## src/rtl/mips_cpu_mult_pkg.sv

```systemverilog
// Shared types and helpers for the sequential MULT/MULTU engine.
package mips_cpu_mult_pkg;

    typedef enum logic [1:0] {
        StIdle,
        StRun,
        StFix,
        StDone
    } mult_state_e;

    function automatic int unsigned cnt_width(input int unsigned width);
        return $clog2(width + 1);
    endfunction

    localparam int unsigned DefaultWidth    = 32;
    localparam int unsigned DefaultCntWidth = cnt_width(DefaultWidth);

endpackage

```

## src/rtl/mips_cpu_multiplier_seq.sv

```systemverilog
// Radix-2 shift-add multiplier producing {HI, LO} for MULT/MULTU with a start/busy/done handshake.
// Signed requests are honoured only when MIPS_MULT_SIGNED_EN is defined.
module mips_cpu_multiplier_seq #(
    parameter int unsigned WIDTH = 32
) (
    input  logic                 clk,
    input  logic                 reset,
    input  logic                 start,
    input  logic                 is_signed,
    input  logic [WIDTH-1:0]     a,
    input  logic [WIDTH-1:0]     b,
    output logic                 busy,
    output logic                 done,
    output logic [2*WIDTH-1:0]   out
);
    import mips_cpu_mult_pkg::*;

    localparam int unsigned CntW = cnt_width(WIDTH);

    mult_state_e          state_q, state_d;
    logic [WIDTH-1:0]     mcand_q, mcand_d;
    logic [WIDTH-1:0]     mplier_q, mplier_d;
    logic [2*WIDTH-1:0]   acc_q, acc_d;
    logic [CntW-1:0]      cnt_q, cnt_d;
    logic                 neg_q, neg_d;
    logic [2*WIDTH-1:0]   out_q, out_d;
    logic                 busy_q, busy_d;
    logic                 done_q, done_d;

    logic [WIDTH-1:0]     a_mag, b_mag;
    logic                 req_neg;
    logic [WIDTH:0]       sum;

`ifdef MIPS_MULT_SIGNED_EN
    // The most negative value negates to itself, which is already its correct magnitude.
    always_comb begin
        a_mag   = (is_signed && a[WIDTH-1]) ? -a : a;
        b_mag   = (is_signed && b[WIDTH-1]) ? -b : b;
        req_neg = is_signed & (a[WIDTH-1] ^ b[WIDTH-1]);
    end
`else
    logic unused_is_signed;
    assign unused_is_signed = is_signed;

    always_comb begin
        a_mag   = a;
        b_mag   = b;
        req_neg = 1'b0;
    end
`endif

    always_comb begin
        state_d  = state_q;
        mcand_d  = mcand_q;
        mplier_d = mplier_q;
        acc_d    = acc_q;
        cnt_d    = cnt_q;
        neg_d    = neg_q;
        out_d    = out_q;
        sum      = '0;

        unique case (state_q)
            StIdle: begin
                if (start) begin
                    mcand_d  = a_mag;
                    mplier_d = b_mag;
                    neg_d    = req_neg;
                    acc_d    = '0;
                    cnt_d    = CntW'(WIDTH);
                    state_d  = StRun;
                end
            end
            StRun: begin
                // Carry out of the upper-half add becomes the new MSB after the shift.
                sum      = {1'b0, acc_q[2*WIDTH-1:WIDTH]}
                         + {1'b0, (mplier_q[0] ? mcand_q : {WIDTH{1'b0}})};
                acc_d    = {sum, acc_q[WIDTH-1:1]};
                mplier_d = mplier_q >> 1;
                cnt_d    = cnt_q - CntW'(1);
                if (cnt_q == CntW'(1)) begin
                    state_d = StFix;
                end
            end
            StFix: begin
                out_d   = neg_q ? -acc_q : acc_q;
                state_d = StDone;
            end
            StDone: begin
                state_d = StIdle;
            end
            default: begin
                state_d = StIdle;
            end
        endcase

        busy_d = (state_d != StIdle);
        done_d = (state_d == StDone);
    end

    always_ff @(posedge clk) begin
        if (reset) begin
            state_q  <= StIdle;
            mcand_q  <= '0;
            mplier_q <= '0;
            acc_q    <= '0;
            cnt_q    <= '0;
            neg_q    <= 1'b0;
            out_q    <= '0;
            busy_q   <= 1'b0;
            done_q   <= 1'b0;
        end else begin
            state_q  <= state_d;
            mcand_q  <= mcand_d;
            mplier_q <= mplier_d;
            acc_q    <= acc_d;
            cnt_q    <= cnt_d;
            neg_q    <= neg_d;
            out_q    <= out_d;
            busy_q   <= busy_d;
            done_q   <= done_d;
        end
    end

    assign busy = busy_q;
    assign done = done_q;
    assign out  = out_q;

endmodule

```

## config.mk

```make
export PLATFORM = asap7
export DESIGN_NAME = mips_cpu_multiplier_seq
export DESIGN_NICKNAME = d
export VERILOG_FILES = /design/src/rtl/mips_cpu_mult_pkg.sv /design/src/rtl/mips_cpu_multiplier_seq.sv
export SDC_FILE = /design/constraint.sdc
export NUM_CORES = 1
export LEC_CHECK = 0
export BUFFER_PORTS_ARGS = -buffer_cell BUFx2_ASAP7_75t_R
export CAP_MARGIN = 10
export CELL_PAD_IN_SITES_DETAIL_PLACEMENT = 0
export CELL_PAD_IN_SITES_GLOBAL_PLACEMENT = 1
export CORE_MARGIN = 2.5
export CORE_UTILIZATION = 47
export CORNER = TC
export CTS_BUF_LIST = BUFx4_ASAP7_75t_R BUFx8_ASAP7_75t_R BUFx16f_ASAP7_75t_R
export DETAILED_ROUTE_END_ITERATION = 7
export PLACE_DENSITY = 0.78
export RECOVER_POWER = 100
export SKIP_CTS_REPAIR_TIMING = 1
export SYNTH_ARGS = -nofsm -noshare
export SYNTH_HDL_FRONTEND = slang
export SYNTH_SLANG_ARGS = --single-unit
```

## constraint.sdc

```tcl
# times in ps, capacitances in fF
create_clock -name clk -period 540 [get_ports clk]
set_input_delay 54 -clock clk [delete_from_list [all_inputs] [get_ports clk]]
set_output_delay 54 -clock clk [all_outputs]
set_load 10 [all_outputs]
```

* After elaboration in Yosys (flattened, before gate mapping)
Index checks and enable logic that the tools add are counted.
** Storage, ports and cells
- Register bits :: 202
- Output and inout port bits :: 66
** Operators by class
- Add/subtract/negate cells :: 2
- Eq/ne operators :: 6
- Multiplexer cells :: 10
- Reduce and logical (&&, ||, !) cells :: 5
** Operators with widths (number)
- 64-bit case mux with 2 select lines :: 1
- 32-bit two-way mux :: 2
- 64-bit two-way mux :: 1
- 32-bit case mux with 2 select lines :: 1
- 32-bit by 32-bit adder with 33-bit output :: 1
- 6-bit case mux with 2 select lines :: 1
- 2-bit case mux with 4 select lines :: 1
- 2-bit == test (second input constant) :: 3
- 6-bit by 1-bit == test with 1-bit output (second input constant) :: 1
- 6-bit two-way mux :: 1
- 6-bit by 1-bit subtractor with 6-bit output (second input constant) :: 1
- 2-bit two-way mux :: 2
- 2-bit AND reduction :: 2
- 2-bit nonzero test :: 2
- 2-bit by 1-bit == test with 1-bit output (second input constant) :: 1
- 2-bit zero test :: 1
- 2-bit != test (second input constant) :: 1

* Longest topological paths before layout
Gate-level depths: netlist of run 1.
- Word-level depth :: 4
- Depth in mapped cells :: 15

* Least setup slack after synthesis of run 1
OpenSTA, ideal clock, no wires.
- Path type :: register -> register
- Start point :: register mplier_q[0]
- End point :: register acc_q[47]
- Setup time :: 17.3 ps
- Data arrival time :: 496.5 ps
- Slack :: 26.3 ps
- Cell stages (with the launch flop) :: 16
- Buffers on the path :: 4
- Path through :: DFFHQNx1 -> BUFx3 -> BUFx3 -> BUFx2 -> OR3x1 -> INVx1 -> FAx1 -> NOR3x1 -> AO221x1 -> AO31x2 -> AO21x1 -> AO21x1 -> BUFx6f -> XNOR2x2 -> AO32x1 -> AND2x2
** Between the ends
- Cells in the longest elaborated chain, start to end :: 3
** Ends and longest elaborated chain
- start: declaration :: RTL line mips_cpu_multiplier_seq.sv:22 : logic [WIDTH-1:0] mplier_q, mplier_d;
- start signal: assignment :: RTL line mips_cpu_multiplier_seq.sv:114 : mplier_q <= mplier_d;
- 32-bit two-way mux :: RTL line mips_cpu_multiplier_seq.sv:76 : + {1'b0, (mplier_q[0] ? mcand_q : {WIDTH{1'b0}})};
- 32-bit by 32-bit adder with 33-bit output :: RTL line mips_cpu_multiplier_seq.sv:76
- 64-bit case mux with 2 select lines :: RTL line mips_cpu_multiplier_seq.sv:62 : unique case (state_q)
- end signal: assignment :: RTL line mips_cpu_multiplier_seq.sv:105 : acc_q <= '0;
- end signal: assignment :: RTL line mips_cpu_multiplier_seq.sv:115 : acc_q <= acc_d;
- end: declaration :: RTL line mips_cpu_multiplier_seq.sv:23 : logic [2*WIDTH-1:0] acc_q, acc_d;
Every way passes these cells.
A chain may end at the register's enable or synchronous reset.

* Worst setup path in the final report of run 1
- Start point :: register state_q[0]
- End point :: register mcand_q[24]
** Between the ends
- Cells in the longest elaborated chain, start to end :: 2
** Ends and longest elaborated chain
- start: declaration :: RTL line mips_cpu_multiplier_seq.sv:20 : mult_state_e state_q, state_d;
- start signal: assignment :: RTL line mips_cpu_multiplier_seq.sv:102 : state_q <= StIdle;
- start signal: assignment :: RTL line mips_cpu_multiplier_seq.sv:112 : state_q <= state_d;
- 2-bit zero test :: RTL line mips_cpu_multiplier_seq.sv:62
- 2-bit AND reduction (no source line)
- end signal: assignment :: RTL line mips_cpu_multiplier_seq.sv:113 : mcand_q <= mcand_d;
- end: declaration :: RTL line mips_cpu_multiplier_seq.sv:21 : logic [WIDTH-1:0] mcand_q, mcand_d;
Every way passes these cells.

==> reports/results.env, run 1 <==
POWER.TOTAL_uW=1060
POST-SYNTH-TOP-COUNT-CELL='INVx1'
MAXCAPVIOLCOUNT=0
VDD_IR_DROP_MAX_V=0.00169
FMAX_GHz=2.05
REQUIRED_PS=622
COMBINATIONAL_FAMILY_WITH_THE_MOST_AREA_AFTER_SYNTHESIS='compound AO/OA/AOI/OAI gates'
CORE.ROWCOUNT=67
GRT_MAX_DEGREE=163
SYNTH_AREA_SQ_UM=160
CRIT_PATH_TOP_DELAY_CELL='DFFHQNx3'
AREA_ADDED_BETWEEN_SYNTHESIS_AND_FINISH_PCT=10.2
STATIC-LEAKAGE-POWER_uW=0.169
GRT_PASS1_WL_MM=5.75
XOR_XNOR_FRACTION_OF_SYNTH_AREA_PCT=3.62
PLACE_CONGESTION=0.565
COUNT_OF_FINAL_SETUP_VIOLATORS=0
PLACEMENT.IO_BUFFERS=132
TOTAL_SWITCHING_POWER_uW=284
POSTSYNTHREGISTERBITS=202
OUTCOME='finished with violations'
TIMING_WORST_SETUP_PATH_TYPE='flop to flop'
POWER_SWITCHING_SHARE_PCT=26.7
FIRST_GLOBAL_VIAS=10600
ROUTED_WIRE_LENGTH_PER_INSTANCE_MICRONS=2.42
GRT_REMAINING_OVERFLOW=0
SLEW_HEADROOM_PCT=-1.98
NUM_VIAS=12000
PATH_CLK_SLEW_PS=16
DETAIL_ROUTE.FIRST_PASS.ITERATIONS=4
COMPOUND_CELL_AREA_SHARE_OF_THE_YOSYS_NETLIST_PCT=32.1
NETLIST.TOP_CELL.BY_AREA='DFFHQNx1'
FINALNETCOUNT=1474
MEASURED_SLEW_AT_THE_WORST_SLEW_CHECK_PIN_PS=326
CLK-INSERTION-DELAY-LATE_PS=100
DR_WL_M4_MICRONS=346
ROOT_BUFFER='BUFx4'
CTS_INSERTED_BUFFERS=26
AVGVIACOUNTPERCELL=7.68
M3_WIRELENGTH_MM=1.75
CORE_REGION_AREA_SQ_UM=333
DRCVIOLATIONCOUNT=0
RSZ0062_AT_GRT='false'
CRITICAL_PATH.CELL_CHAIN='INVx1, OR3x1, BUFx2, OR2x2, OA211x2'
WORSTPATHMAXFANOUT=37
WHS_PS=8.02
INTPOWER_uW=780
IOPINCOUNT=134
LAYOUT_WORST_PATH_CYCLE_SHARE_PCT=90.2
TNS_PS=0
CHIPHEIGHT_MICRONS=23.5
WORST_SLACK_PS=53.2
POST_ROUTE_ANTENNA_NET_VIOLATION_COUNT=0
CLOCK_POWER_SHARE_PCT=37.3
TIMING.CRITICAL_PATH.ARRIVAL_PS=569
FINAL_SLEW_VIOLATIONS=44
FINALWORSTPATHREQUIREDPERIOD_PS=487
CRITPATHLAUNCHTYPE='flop'
DP_HPWL_MM=2.58
SYNTH-SEQ-AREA-SHARE_PCT=36.8
POWER_PER_CELL_AREA_nW_PER_UM2=6030
SETUP.WORST_PATH.END_CLASS='flop'
WORST_PATH_LARGEST_CELL_DELAY_PS=110
NETLIST-CELL-TYPE-COUNT=41
NETLIST_TOP_CELLS_COUNT='INVx1 (225), DFFHQNx1 (202), AO21x1 (135), OA211x2 (115), BUFx2 (95)'
CTS_SINKS=202
DIE-AREA_SQ_UM=551
CTSHTREEMAXLEVEL=1
DIE-WIDTH_MICRONS=23.5
POSTSYNTHAREAPERCELL_SQ_UM=0.123
CLOCK_SKEW_PS=7.75
VIOLATED_CHECKS='slew limit'
COMBPWRFRAC_PCT=15.5
SYNTHESIS.INSTANCES=1302
CTS_TREE='built'
TOTAL_GRT_USAGE_PCT=7.82
SEQUENTIALPOWERSHARE_PCT=47.1
ROUTED_WL_MM=3.77
PROPORTION_OF_NETLIST_AREA_HELD_BY_THE_LARGEST_AREA_CONTRIBUTOR_PCT=36.8
CRITICAL-PATH-TOP-DELAY-FAMILY='buffers and inverters'
SYNTH-SIMPLE-AREA-SHARE_PCT=15.7
TIMING.HOLD.WORST.CLASS='input pin to flop'
YOSYS.AREA_SHARE.ADDER_PCT=0.537
DR.FIRST_ITER.DRC_COUNT=337
SYNTH-MAIN-FF-CELL='DFFHQNx1'
NET_COUNT_AFTER_SYNTHESIS=1371
PATH_BUF_INV=2
FILLERINSTANCES=1884
SYNTH-WARNING-COUNT=1
M2_WL_MM=1.54
INITIAL_UTILIZATION_PCT=48.1
INSERTEDDIODECOUNT=0
ASYNCSETRESETFLOPFRACSYNTH_PCT=0
SYNTHTOPCELLSBYAREA='DFFHQNx1 (37%), OA211x2 (8.4%), AO21x1 (7.4%)'
DRIVE_ABOVE_1_SHARE_PCT=34.8
CLOCK_TREE.BUFFER_DEPTH=3
HOLD_VIOL=0
DP_SLACK_PS=83.3
-- routing by layer --
metal | up-vias | track usage, % | share of wire, %
M1 | 4771 | - | -
M3 | 609 | 15.0 | 46
M7 | - | 0 | 0
M5 | 0 | 1.92 | 3.6
M2 | 6464 | 18.7 | 41
M4 | 119 | 2.38 | 9.2
M6 | 0 | 0 | 0
-- registers in the layout, summed over array words and instances, names as in the netlist --
name      count
out          64
busy          1
done          1
cnt_q         6
state_q       2
acc_q        64
mcand_q      32
mplier_q     32
-- worst min-delay path, stage by stage --
cell and delay, ps:
BUFx2 13, OR2x2 17, OA211x2 22
-- final timing paths --
kind | start | end | slack [ps] | depth (start not counted)
setup / recovery | state_q[0]$_SDFF_PP0_ | mcand_q[24]$_SDFFE_PP0P_ | 53 | 5
hold reg to reg | acc_q[29]$_SDFFE_PP0P_ | acc_q[28]$_SDFFE_PP0P_ | 61 | 2
setup reg to reg | state_q[0]$_SDFF_PP0_ | mcand_q[24]$_SDFFE_PP0P_ | 53 | 5
hold / removal | a[18] | mcand_q[18]$_SDFFE_PP0P_ | 8 | 3
-- layout make-up --
| cell class | count | area (sq um) | area share [%] |
|---|---|---|---|
| Clock buffer | 41 | 6.52 | 3.69 |
| Clock inverter | 6 | 0.394 | 0.223 |
| Inverter | 226 | 9.93 | 5.63 |
| Multi-Input combinational cell | 770 | 83.2 | 47.2 |
| Sequential cell | 202 | 58.9 | 33.4 |
| Tap cell | 134 | 3.91 | 2.21 |
| Timing Repair Buffer | 179 | 13.6 | 7.70 |
-- logic make-up after synthesis --
kind of cell	Yosys count
compound gates	449
buf+inv	330
simple gates	279
flops	202
xor+xnor	36
fa+ha+maj	6
-- metrics by stage --
step / util, % / instances / instance area [sq um]
3_5_place_dp: 50.2 / 1479 / 167
4_1_cts: 52.2 / 1526 / 174
6_report: 53.0 / 1558 / 177
5_1_grt: 53.0 / 1558 / 177
3_3_place_gp: 50.2 / 1479 / 167
2_1_floorplan: - / 1302 / 160
-- layout by cell type (no fill, tap or decap), types with 22 or more instances in the layout --
cell type and n:
OAI21x1 26, DFFHQNx1 200, OA211x2 115, OR2x2 28, INVx1 224, NOR2x1 30, AO21x1 135, AND3x1 59
BUFx8 29, AO221x1 39, AND2x2 55, AND4x1 28, BUFx2 170, AO32x1 60, NAND2x1 35, OR3x1 35
XNOR2x2 22
-- power by group through the flow --
stage / Clock, uW / Combinational [uW] / Sequential (uW)
after global routing: 418 / 174 / 502
final: 397 / 165 / 501
after CTS: 400 / 161 / 502
after global placement: 0 / 160 / 515
after detailed placement: 0 / 161 / 516
after floorplan: 0 / 148 / 507
Power figures use the tool's default switching activity.
==> inputs of run 2 (changes only) <==
--- a/config.mk
+++ b/config.mk
@@ -5,15 +5,15 @@
 export SDC_FILE = /design/constraint.sdc
 export NUM_CORES = 1
 export LEC_CHECK = 0
-export BUFFER_PORTS_ARGS = -buffer_cell BUFx2_ASAP7_75t_R
+export BUFFER_PORTS_ARGS = -buffer_cell BUFx3_ASAP7_75t_R
 export CAP_MARGIN = 10
 export CELL_PAD_IN_SITES_DETAIL_PLACEMENT = 0
 export CELL_PAD_IN_SITES_GLOBAL_PLACEMENT = 1
 export CORE_MARGIN = 2.5
 export CORE_UTILIZATION = 47
 export CORNER = TC
-export CTS_BUF_LIST = BUFx4_ASAP7_75t_R BUFx8_ASAP7_75t_R BUFx16f_ASAP7_75t_R
 export DETAILED_ROUTE_END_ITERATION = 7
+export GPL_ROUTABILITY_DRIVEN = 0
 export PLACE_DENSITY = 0.78
 export RECOVER_POWER = 100
 export SKIP_CTS_REPAIR_TIMING = 1
==> run 2 against run 1 <==
Effect of this change:
- the flow still finishes with violations (slew limit)
- register-to-register slack gained 7 ps
- count of clock-buffer cells in the layout grew 1
- first-iteration DRC count grew 11%
- largest power group unchanged
- combinational power is essentially flat
- sequential power hardly changed
- fmax rose by 1.5%
- sequential share of layout area fell by 0.077 points
- power shrank 1.5%
- critical endpoint is now state_q[0]$_SDFF_PP0_
- worst hold slack got worse by 1.4 ps
- clock power is 4% lower
- routed wire length is 1.0% lower
==> reports/results.env, run 2 (synthesis results as in run 1) <==
FINAL_CELL_COUNT_NO_FILL=1555  # was 1558
SLEW_HEADROOM_PCT=-24.0  # was -1.98%
GRT_PASS1_WL_MM=5.74  # was 5.75 mm
DP_HPWL_MM=2.57  # was 2.58 mm
SETUP.WORST_PATH.END_CLASS='flop'  # unchanged
PLACED_CELLS_INCL_TAPS=1479  # unchanged
AREA_ADDED_BETWEEN_SYNTHESIS_AND_FINISH_PCT=10.4  # was 10.2%
MEASURED_SLEW_AT_THE_WORST_SLEW_CHECK_PIN_PS=397  # was 326 ps
ROUTED_WL_MM=3.74  # was 3.77 mm
MAXCAPVIOLCOUNT=0  # unchanged
POWER_PER_CELL_AREA_nW_PER_UM2=5920  # was 6030 nW/um^2
TNS_PS=0  # unchanged
DRCVIOLATIONCOUNT=0  # unchanged
CTS_TREE='built'  # unchanged
CLOCK_SKEW_PS=6.90  # was 7.75 ps
OUTCOME='finished with violations'  # unchanged
DETAIL_ROUTE.FIRST_PASS.ITERATIONS=4  # unchanged
DR_WL_M4_MICRONS=376  # was 346 microns
WORSTPATHMAXFANOUT=71  # was 37
HOLD_VIOL=0  # unchanged
FMAX_GHz=2.08  # was 2.05 GHz
POWER.TOTAL_uW=1050  # was 1060 uW
COMMONEST_NON_FILL_NON_TAP_CELL_IN_THE_LAYOUT='INVx1'  # unchanged
VDD_IR_DROP_MAX_V=0.00195  # was 0.00169 V
FINALNETCOUNT=1473  # was 1474
CTSHTREEMAXLEVEL=1  # unchanged
CLK-INSERTION-DELAY-LATE_PS=100  # about the same
M3_WIRELENGTH_MM=1.70  # was 1.75 mm
COUNT_OF_FINAL_SETUP_VIOLATORS=0  # unchanged
TIMING.HOLD.WORST.CLASS='input pin to flop'  # unchanged
CHIPHEIGHT_MICRONS=23.5  # unchanged
GRT_MAX_DEGREE=163  # unchanged
DR.FIRST_ITER.DRC_COUNT=374  # was 337
FINALWORSTPATHREQUIREDPERIOD_PS=480  # was 487 ps
POST_ROUTE_ANTENNA_NET_VIOLATION_COUNT=0  # unchanged
TOTAL_GRT_USAGE_PCT=7.78  # was 7.82%
CORE.ROWCOUNT=67  # unchanged
CLOCK_TREE.BUFFER_DEPTH=3  # unchanged
IOPINCOUNT=134  # unchanged
GRT_REMAINING_OVERFLOW=0  # unchanged
CTS_INSERTED_BUFFERS=25  # was 26
CRITPATHLAUNCHTYPE='flop'  # unchanged
DIE-WIDTH_MICRONS=23.5  # unchanged
M2_WL_MM=1.52  # was 1.54 mm
STATIC-LEAKAGE-POWER_uW=0.170  # was 0.169 uW
INITIAL_UTILIZATION_PCT=48.1  # unchanged
DRIVE_ABOVE_1_SHARE_PCT=34.8  # about the same
PATH_CLK_SLEW_PS=17  # was 16 ps
AVGVIACOUNTPERCELL=7.72  # was 7.68
CTS_SINKS=202  # unchanged
INSERTEDDIODECOUNT=0  # unchanged
FIRST_GLOBAL_VIAS=10600  # about the same
PLACEMENT.IO_BUFFERS=132  # unchanged
ROOT_BUFFER='BUFx4'  # unchanged
VIOLATED_CHECKS='slew limit'  # unchanged
ROUTED_WIRE_LENGTH_PER_INSTANCE_MICRONS=2.40  # was 2.42 microns
REQUIRED_PS=627  # was 622 ps
CORE_REGION_AREA_SQ_UM=333  # unchanged
FINAL_SLEW_VIOLATIONS=126  # was 44
RSZ0062_AT_GRT='false'  # unchanged
NUM_VIAS=12000  # about the same
TIMING_WORST_SETUP_PATH_TYPE='flop to flop'  # unchanged
MOSTFREQUENTLAYOUTCELLS='INVx1 (223), DFFHQNx1 (200), AO21x1 (135)'  # was INVx1 (224), DFFHQNx1 (200), BUFx2 (170)
FIN_UTIL_PCT=53.1  # was 53.0%
TIMING.CRITICAL_PATH.ARRIVAL_PS=567  # was 569 ps
FILLERINSTANCES=1922  # was 1884
LAYOUT_WORST_PATH_CYCLE_SHARE_PCT=88.8  # was 90.2%
DIE-AREA_SQ_UM=551  # unchanged
==> run 2: routing by layer <==
layer	global-route usage (%)	up-vias	share of wire, %
M1	-	4767	-
M7	0	-	0
M5	1.94	0	3.6
M2	18.3	6507	41
M4	2.84	121	10
M3	14.8	613	46
M6	0	0	0
==> run 2: cell type report <==
| type | instances | area, sq um | share of cell area, % |
|---|---|---|---|
| clock inverters | 2 | 0.437 | 0.247 |
| flip-flops and latches | 202 | 58.9 | 33.3 |
| inverters | 226 | 9.94 | 5.62 |
| well taps | 134 | 3.91 | 2.21 |
| clock buffers | 42 | 6.23 | 3.52 |
| multi-input cells | 770 | 83.2 | 47.0 |
| repair buffers | 179 | 14.2 | 8.04 |
==> run 2: through the flow <==
stage / hold WS, ps / setup slack, ps / area, sq um
after floorplan: 61.9 / 26.3 / 160
after global placement: 65.4 / 89.1 / 169
after detailed placement: 65.8 / 84.5 / 169
after CTS: -19.2 / 82.3 / 176
after global routing: 0.702 / 40.9 / 177
final: 6.60 / 60.4 / 177
==> run 2: worst paths after layout <==
path,from,to,slack (ps),depth (start not counted)
min reg2reg,acc_q[18]$_SDFFE_PP0P_,acc_q[17]$_SDFFE_PP0P_,62,2
min,a[19],mcand_q[19]$_SDFFE_PP0P_,7,3
max reg2reg,state_q[0]$_SDFF_PP0_,state_q[0]$_SDFF_PP0_,60,5
max,state_q[0]$_SDFF_PP0_,state_q[0]$_SDFF_PP0_,60,5
==> run 2: critical path, stage by stage, from the launching register on <==
cell	delay [ps]
DFFHQNx3	107
BUFx2	119
NAND2x1	27
BUFx2	64
OA211x2	73
NOR2x1	11
==> run 2: power breakdown <==
| group | internal (uW) | total (uW) | leakage, uW | switching (uW) |
|---|---|---|---|---|
| combinational | 73.5 | 167 | 0.116 | 93.4 |
| clock | 215 | 380 | 0.00850 | 165 |
| sequential | 477 | 501 | 0.0449 | 24.5 |
| total | 765 | 1050 | 0.170 | 283 |
==> inputs of run 3 (changes only) <==
--- a/config.mk
+++ b/config.mk
@@ -15,7 +15,7 @@
 export DETAILED_ROUTE_END_ITERATION = 7
 export GPL_ROUTABILITY_DRIVEN = 0
 export PLACE_DENSITY = 0.78
-export RECOVER_POWER = 100
+export RECOVER_POWER = 25
 export SKIP_CTS_REPAIR_TIMING = 1
 export SYNTH_ARGS = -nofsm -noshare
 export SYNTH_HDL_FRONTEND = slang
==> run 3 against run 2 <==
Effect of this change:
- non-clock buffer count unchanged
- fmax up 4.1%
- register-to-register slack improved by 19 ps
- the flow still finishes with violations (slew limit)
- first-iteration DRC count grew 15%
- power is essentially flat
- setup slack improved by 19 ps
- core utilization increased by 0.057 points
- combinational power barely moved
- critical path type unchanged
- sequential share of layout area hardly changed
- clock skew increased by 0.38 ps
==> reports/results.env, run 3 (synthesis results as in run 1) <==
PLACEMENT.IO_BUFFERS=132  # unchanged
CORE_REGION_AREA_SQ_UM=333  # unchanged
ROUTED_WL_MM=3.74  # unchanged
GRT_PASS1_WL_MM=5.74  # unchanged
CTS_TREE='built'  # unchanged
TIMING.CRITICAL_PATH.ARRIVAL_PS=549  # was 567 ps
GRT_REMAINING_OVERFLOW=0  # unchanged
DR.FIRST_ITER.DRC_COUNT=429  # was 374
CHIPHEIGHT_MICRONS=23.5  # unchanged
DP_SLACK_PS=84.5  # unchanged
MEASURED_SLEW_AT_THE_WORST_SLEW_CHECK_PIN_PS=387  # was 397 ps
FINAL_SLEW_VIOLATIONS=84  # was 126
LAYOUT_WORST_PATH_CYCLE_SHARE_PCT=85.3  # was 88.8%
CORE.ROWCOUNT=67  # unchanged
TIMING_WORST_SETUP_PATH_TYPE='flop to flop'  # unchanged
POWER_PER_CELL_AREA_nW_PER_UM2=5920  # about the same
DETAIL_ROUTE.FIRST_PASS.ITERATIONS=4  # unchanged
CTS_SINKS=202  # unchanged
STATIC-LEAKAGE-POWER_uW=0.170  # about the same
COUNT_OF_FINAL_SETUP_VIOLATORS=0  # unchanged
DRCVIOLATIONCOUNT=0  # unchanged
REQUIRED_PS=628  # was 627 ps
VDD_IR_DROP_MAX_V=0.00195  # about the same
AREA_ADDED_BETWEEN_SYNTHESIS_AND_FINISH_PCT=10.5  # was 10.4%
RSZ0062_AT_GRT='false'  # unchanged
CLOCK_SKEW_PS=7.28  # was 6.90 ps
CTS_INSERTED_BUFFERS=25  # unchanged
INITIAL_UTILIZATION_PCT=48.1  # unchanged
WORSTPATHMAXFANOUT=71  # unchanged
DRIVE_ABOVE_1_SHARE_PCT=34.9  # was 34.8%
FINALWORSTPATHREQUIREDPERIOD_PS=461  # was 480 ps
FINALNETCOUNT=1473  # unchanged
AVGVIACOUNTPERCELL=7.71  # was 7.72
IOPINCOUNT=134  # unchanged
CRITPATHLAUNCHTYPE='flop'  # unchanged
SLEW_HEADROOM_PCT=-21.0  # was -24.0%
VIOLATED_CHECKS='slew limit'  # unchanged
INSERTEDDIODECOUNT=0  # unchanged
OUTCOME='finished with violations'  # unchanged
GRT_MAX_DEGREE=163  # unchanged
ROOT_BUFFER='BUFx4'  # unchanged
SETUP.WORST_PATH.END_CLASS='flop'  # unchanged
DIE-WIDTH_MICRONS=23.5  # unchanged
COMMONEST_NON_FILL_NON_TAP_CELL_IN_THE_LAYOUT='INVx1'  # unchanged
POST_ROUTE_ANTENNA_NET_VIOLATION_COUNT=0  # unchanged
TNS_PS=0  # unchanged
FIRST_GLOBAL_VIAS=10600  # unchanged
WORST_SLACK_PS=79.1  # was 60.4 ps
DP_HPWL_MM=2.57  # unchanged
CTSHTREEMAXLEVEL=1  # unchanged
DIE-AREA_SQ_UM=551  # unchanged
HOLD_VIOL=0  # unchanged
MOSTFREQUENTLAYOUTCELLS='INVx1 (222), DFFHQNx1 (200), AO21x1 (134)'  # was INVx1 (223), DFFHQNx1 (200), AO21x1 (135)
FMAX_GHz=2.17  # was 2.08 GHz
CLK-INSERTION-DELAY-LATE_PS=100  # about the same
PATH_CLK_SLEW_PS=16  # was 17 ps
TIMING.HOLD.WORST.CLASS='input pin to flop'  # unchanged
CLOCK_TREE.BUFFER_DEPTH=3  # unchanged
TOTAL_GRT_USAGE_PCT=7.78  # unchanged
MAXCAPVIOLCOUNT=0  # unchanged
NUM_VIAS=12000  # about the same
ROUTED_WIRE_LENGTH_PER_INSTANCE_MICRONS=2.40  # unchanged
## run 3: changes by cell type in the layout (fill, tap and decap cells not counted)
cell	delta
BUFx3	+6
AO21x1	-1
AO21x2	+1
INVx1	-1
BUFx2	-7
BUFx6f	+1
INVx2	+1
## run 3: worst paths after layout
path,startpoint,endpoint,slack (ps),cells after the start
max reg2reg,state_q[0]$_SDFF_PP0_,state_q[0]$_SDFF_PP0_,79,5
min,a[6],mcand_q[6]$_SDFFE_PP0P_,6,3
max,state_q[0]$_SDFF_PP0_,state_q[0]$_SDFF_PP0_,79,5
min reg2reg,acc_q[29]$_SDFFE_PP0P_,acc_q[28]$_SDFFE_PP0P_,62,2
## run 3: metal layers
| layer | global-route usage (%) | up-vias | wire (microns) |
|---|---|---|---|
| M4 | 2.84 | 121 | 382 |
| M2 | 18.3 | 6483 | 1510 |
| M3 | 14.8 | 623 | 1710 |
| M6 | 0 | 0 | 0 |
| M5 | 1.94 | 2 | 132 |
| M1 | - | 4767 | - |
| M7 | 0 | - | 0 |
## run 3: worst max-delay path, stage by stage (launching register included)
cell and delay [ps]:
DFFHQNx3 107, BUFx2 118, NAND2x1 29, BUFx3 50
OA211x2 64, NOR2x1 11
## run 3: layout make-up
type,count,area [sq um]
fillers,1923,156
repair buffers,179,14.4
flip-flops and latches,202,58.9
multi-input cells,770,83.2
clock inverters,2,0.437
well taps,134,3.91
inverters,226,9.96
clock buffers,42,6.23
## run 3: power by group
group | total [uW] | switching (uW) | internal (uW)
Sequential | 501 | 24.6 | 477
Clock | 380 | 165 | 215
Combinational | 168 | 93.4 | 74.2
Total | 1050 | 283 | 765
## run 3: per-stage QoR
| stage | std cells | hold slack [ps] | cell area (sq um) | utilization, % | power [uW] |
|---|---|---|---|---|---|
| detailed placement | 1479 | 65.8 | 169 | 50.8 | 680 |
| global placement | 1479 | 65.4 | 169 | 50.8 | 680 |
| CTS | 1523 | -19.2 | 176 | 52.8 | 1050 |
| finish | 1555 | 6.40 | 177 | 53.2 | 1050 |
| floorplan | 1302 | 61.9 | 160 | - | 656 |
| global route | 1555 | 0.702 | 177 | 53.2 | 1080 |
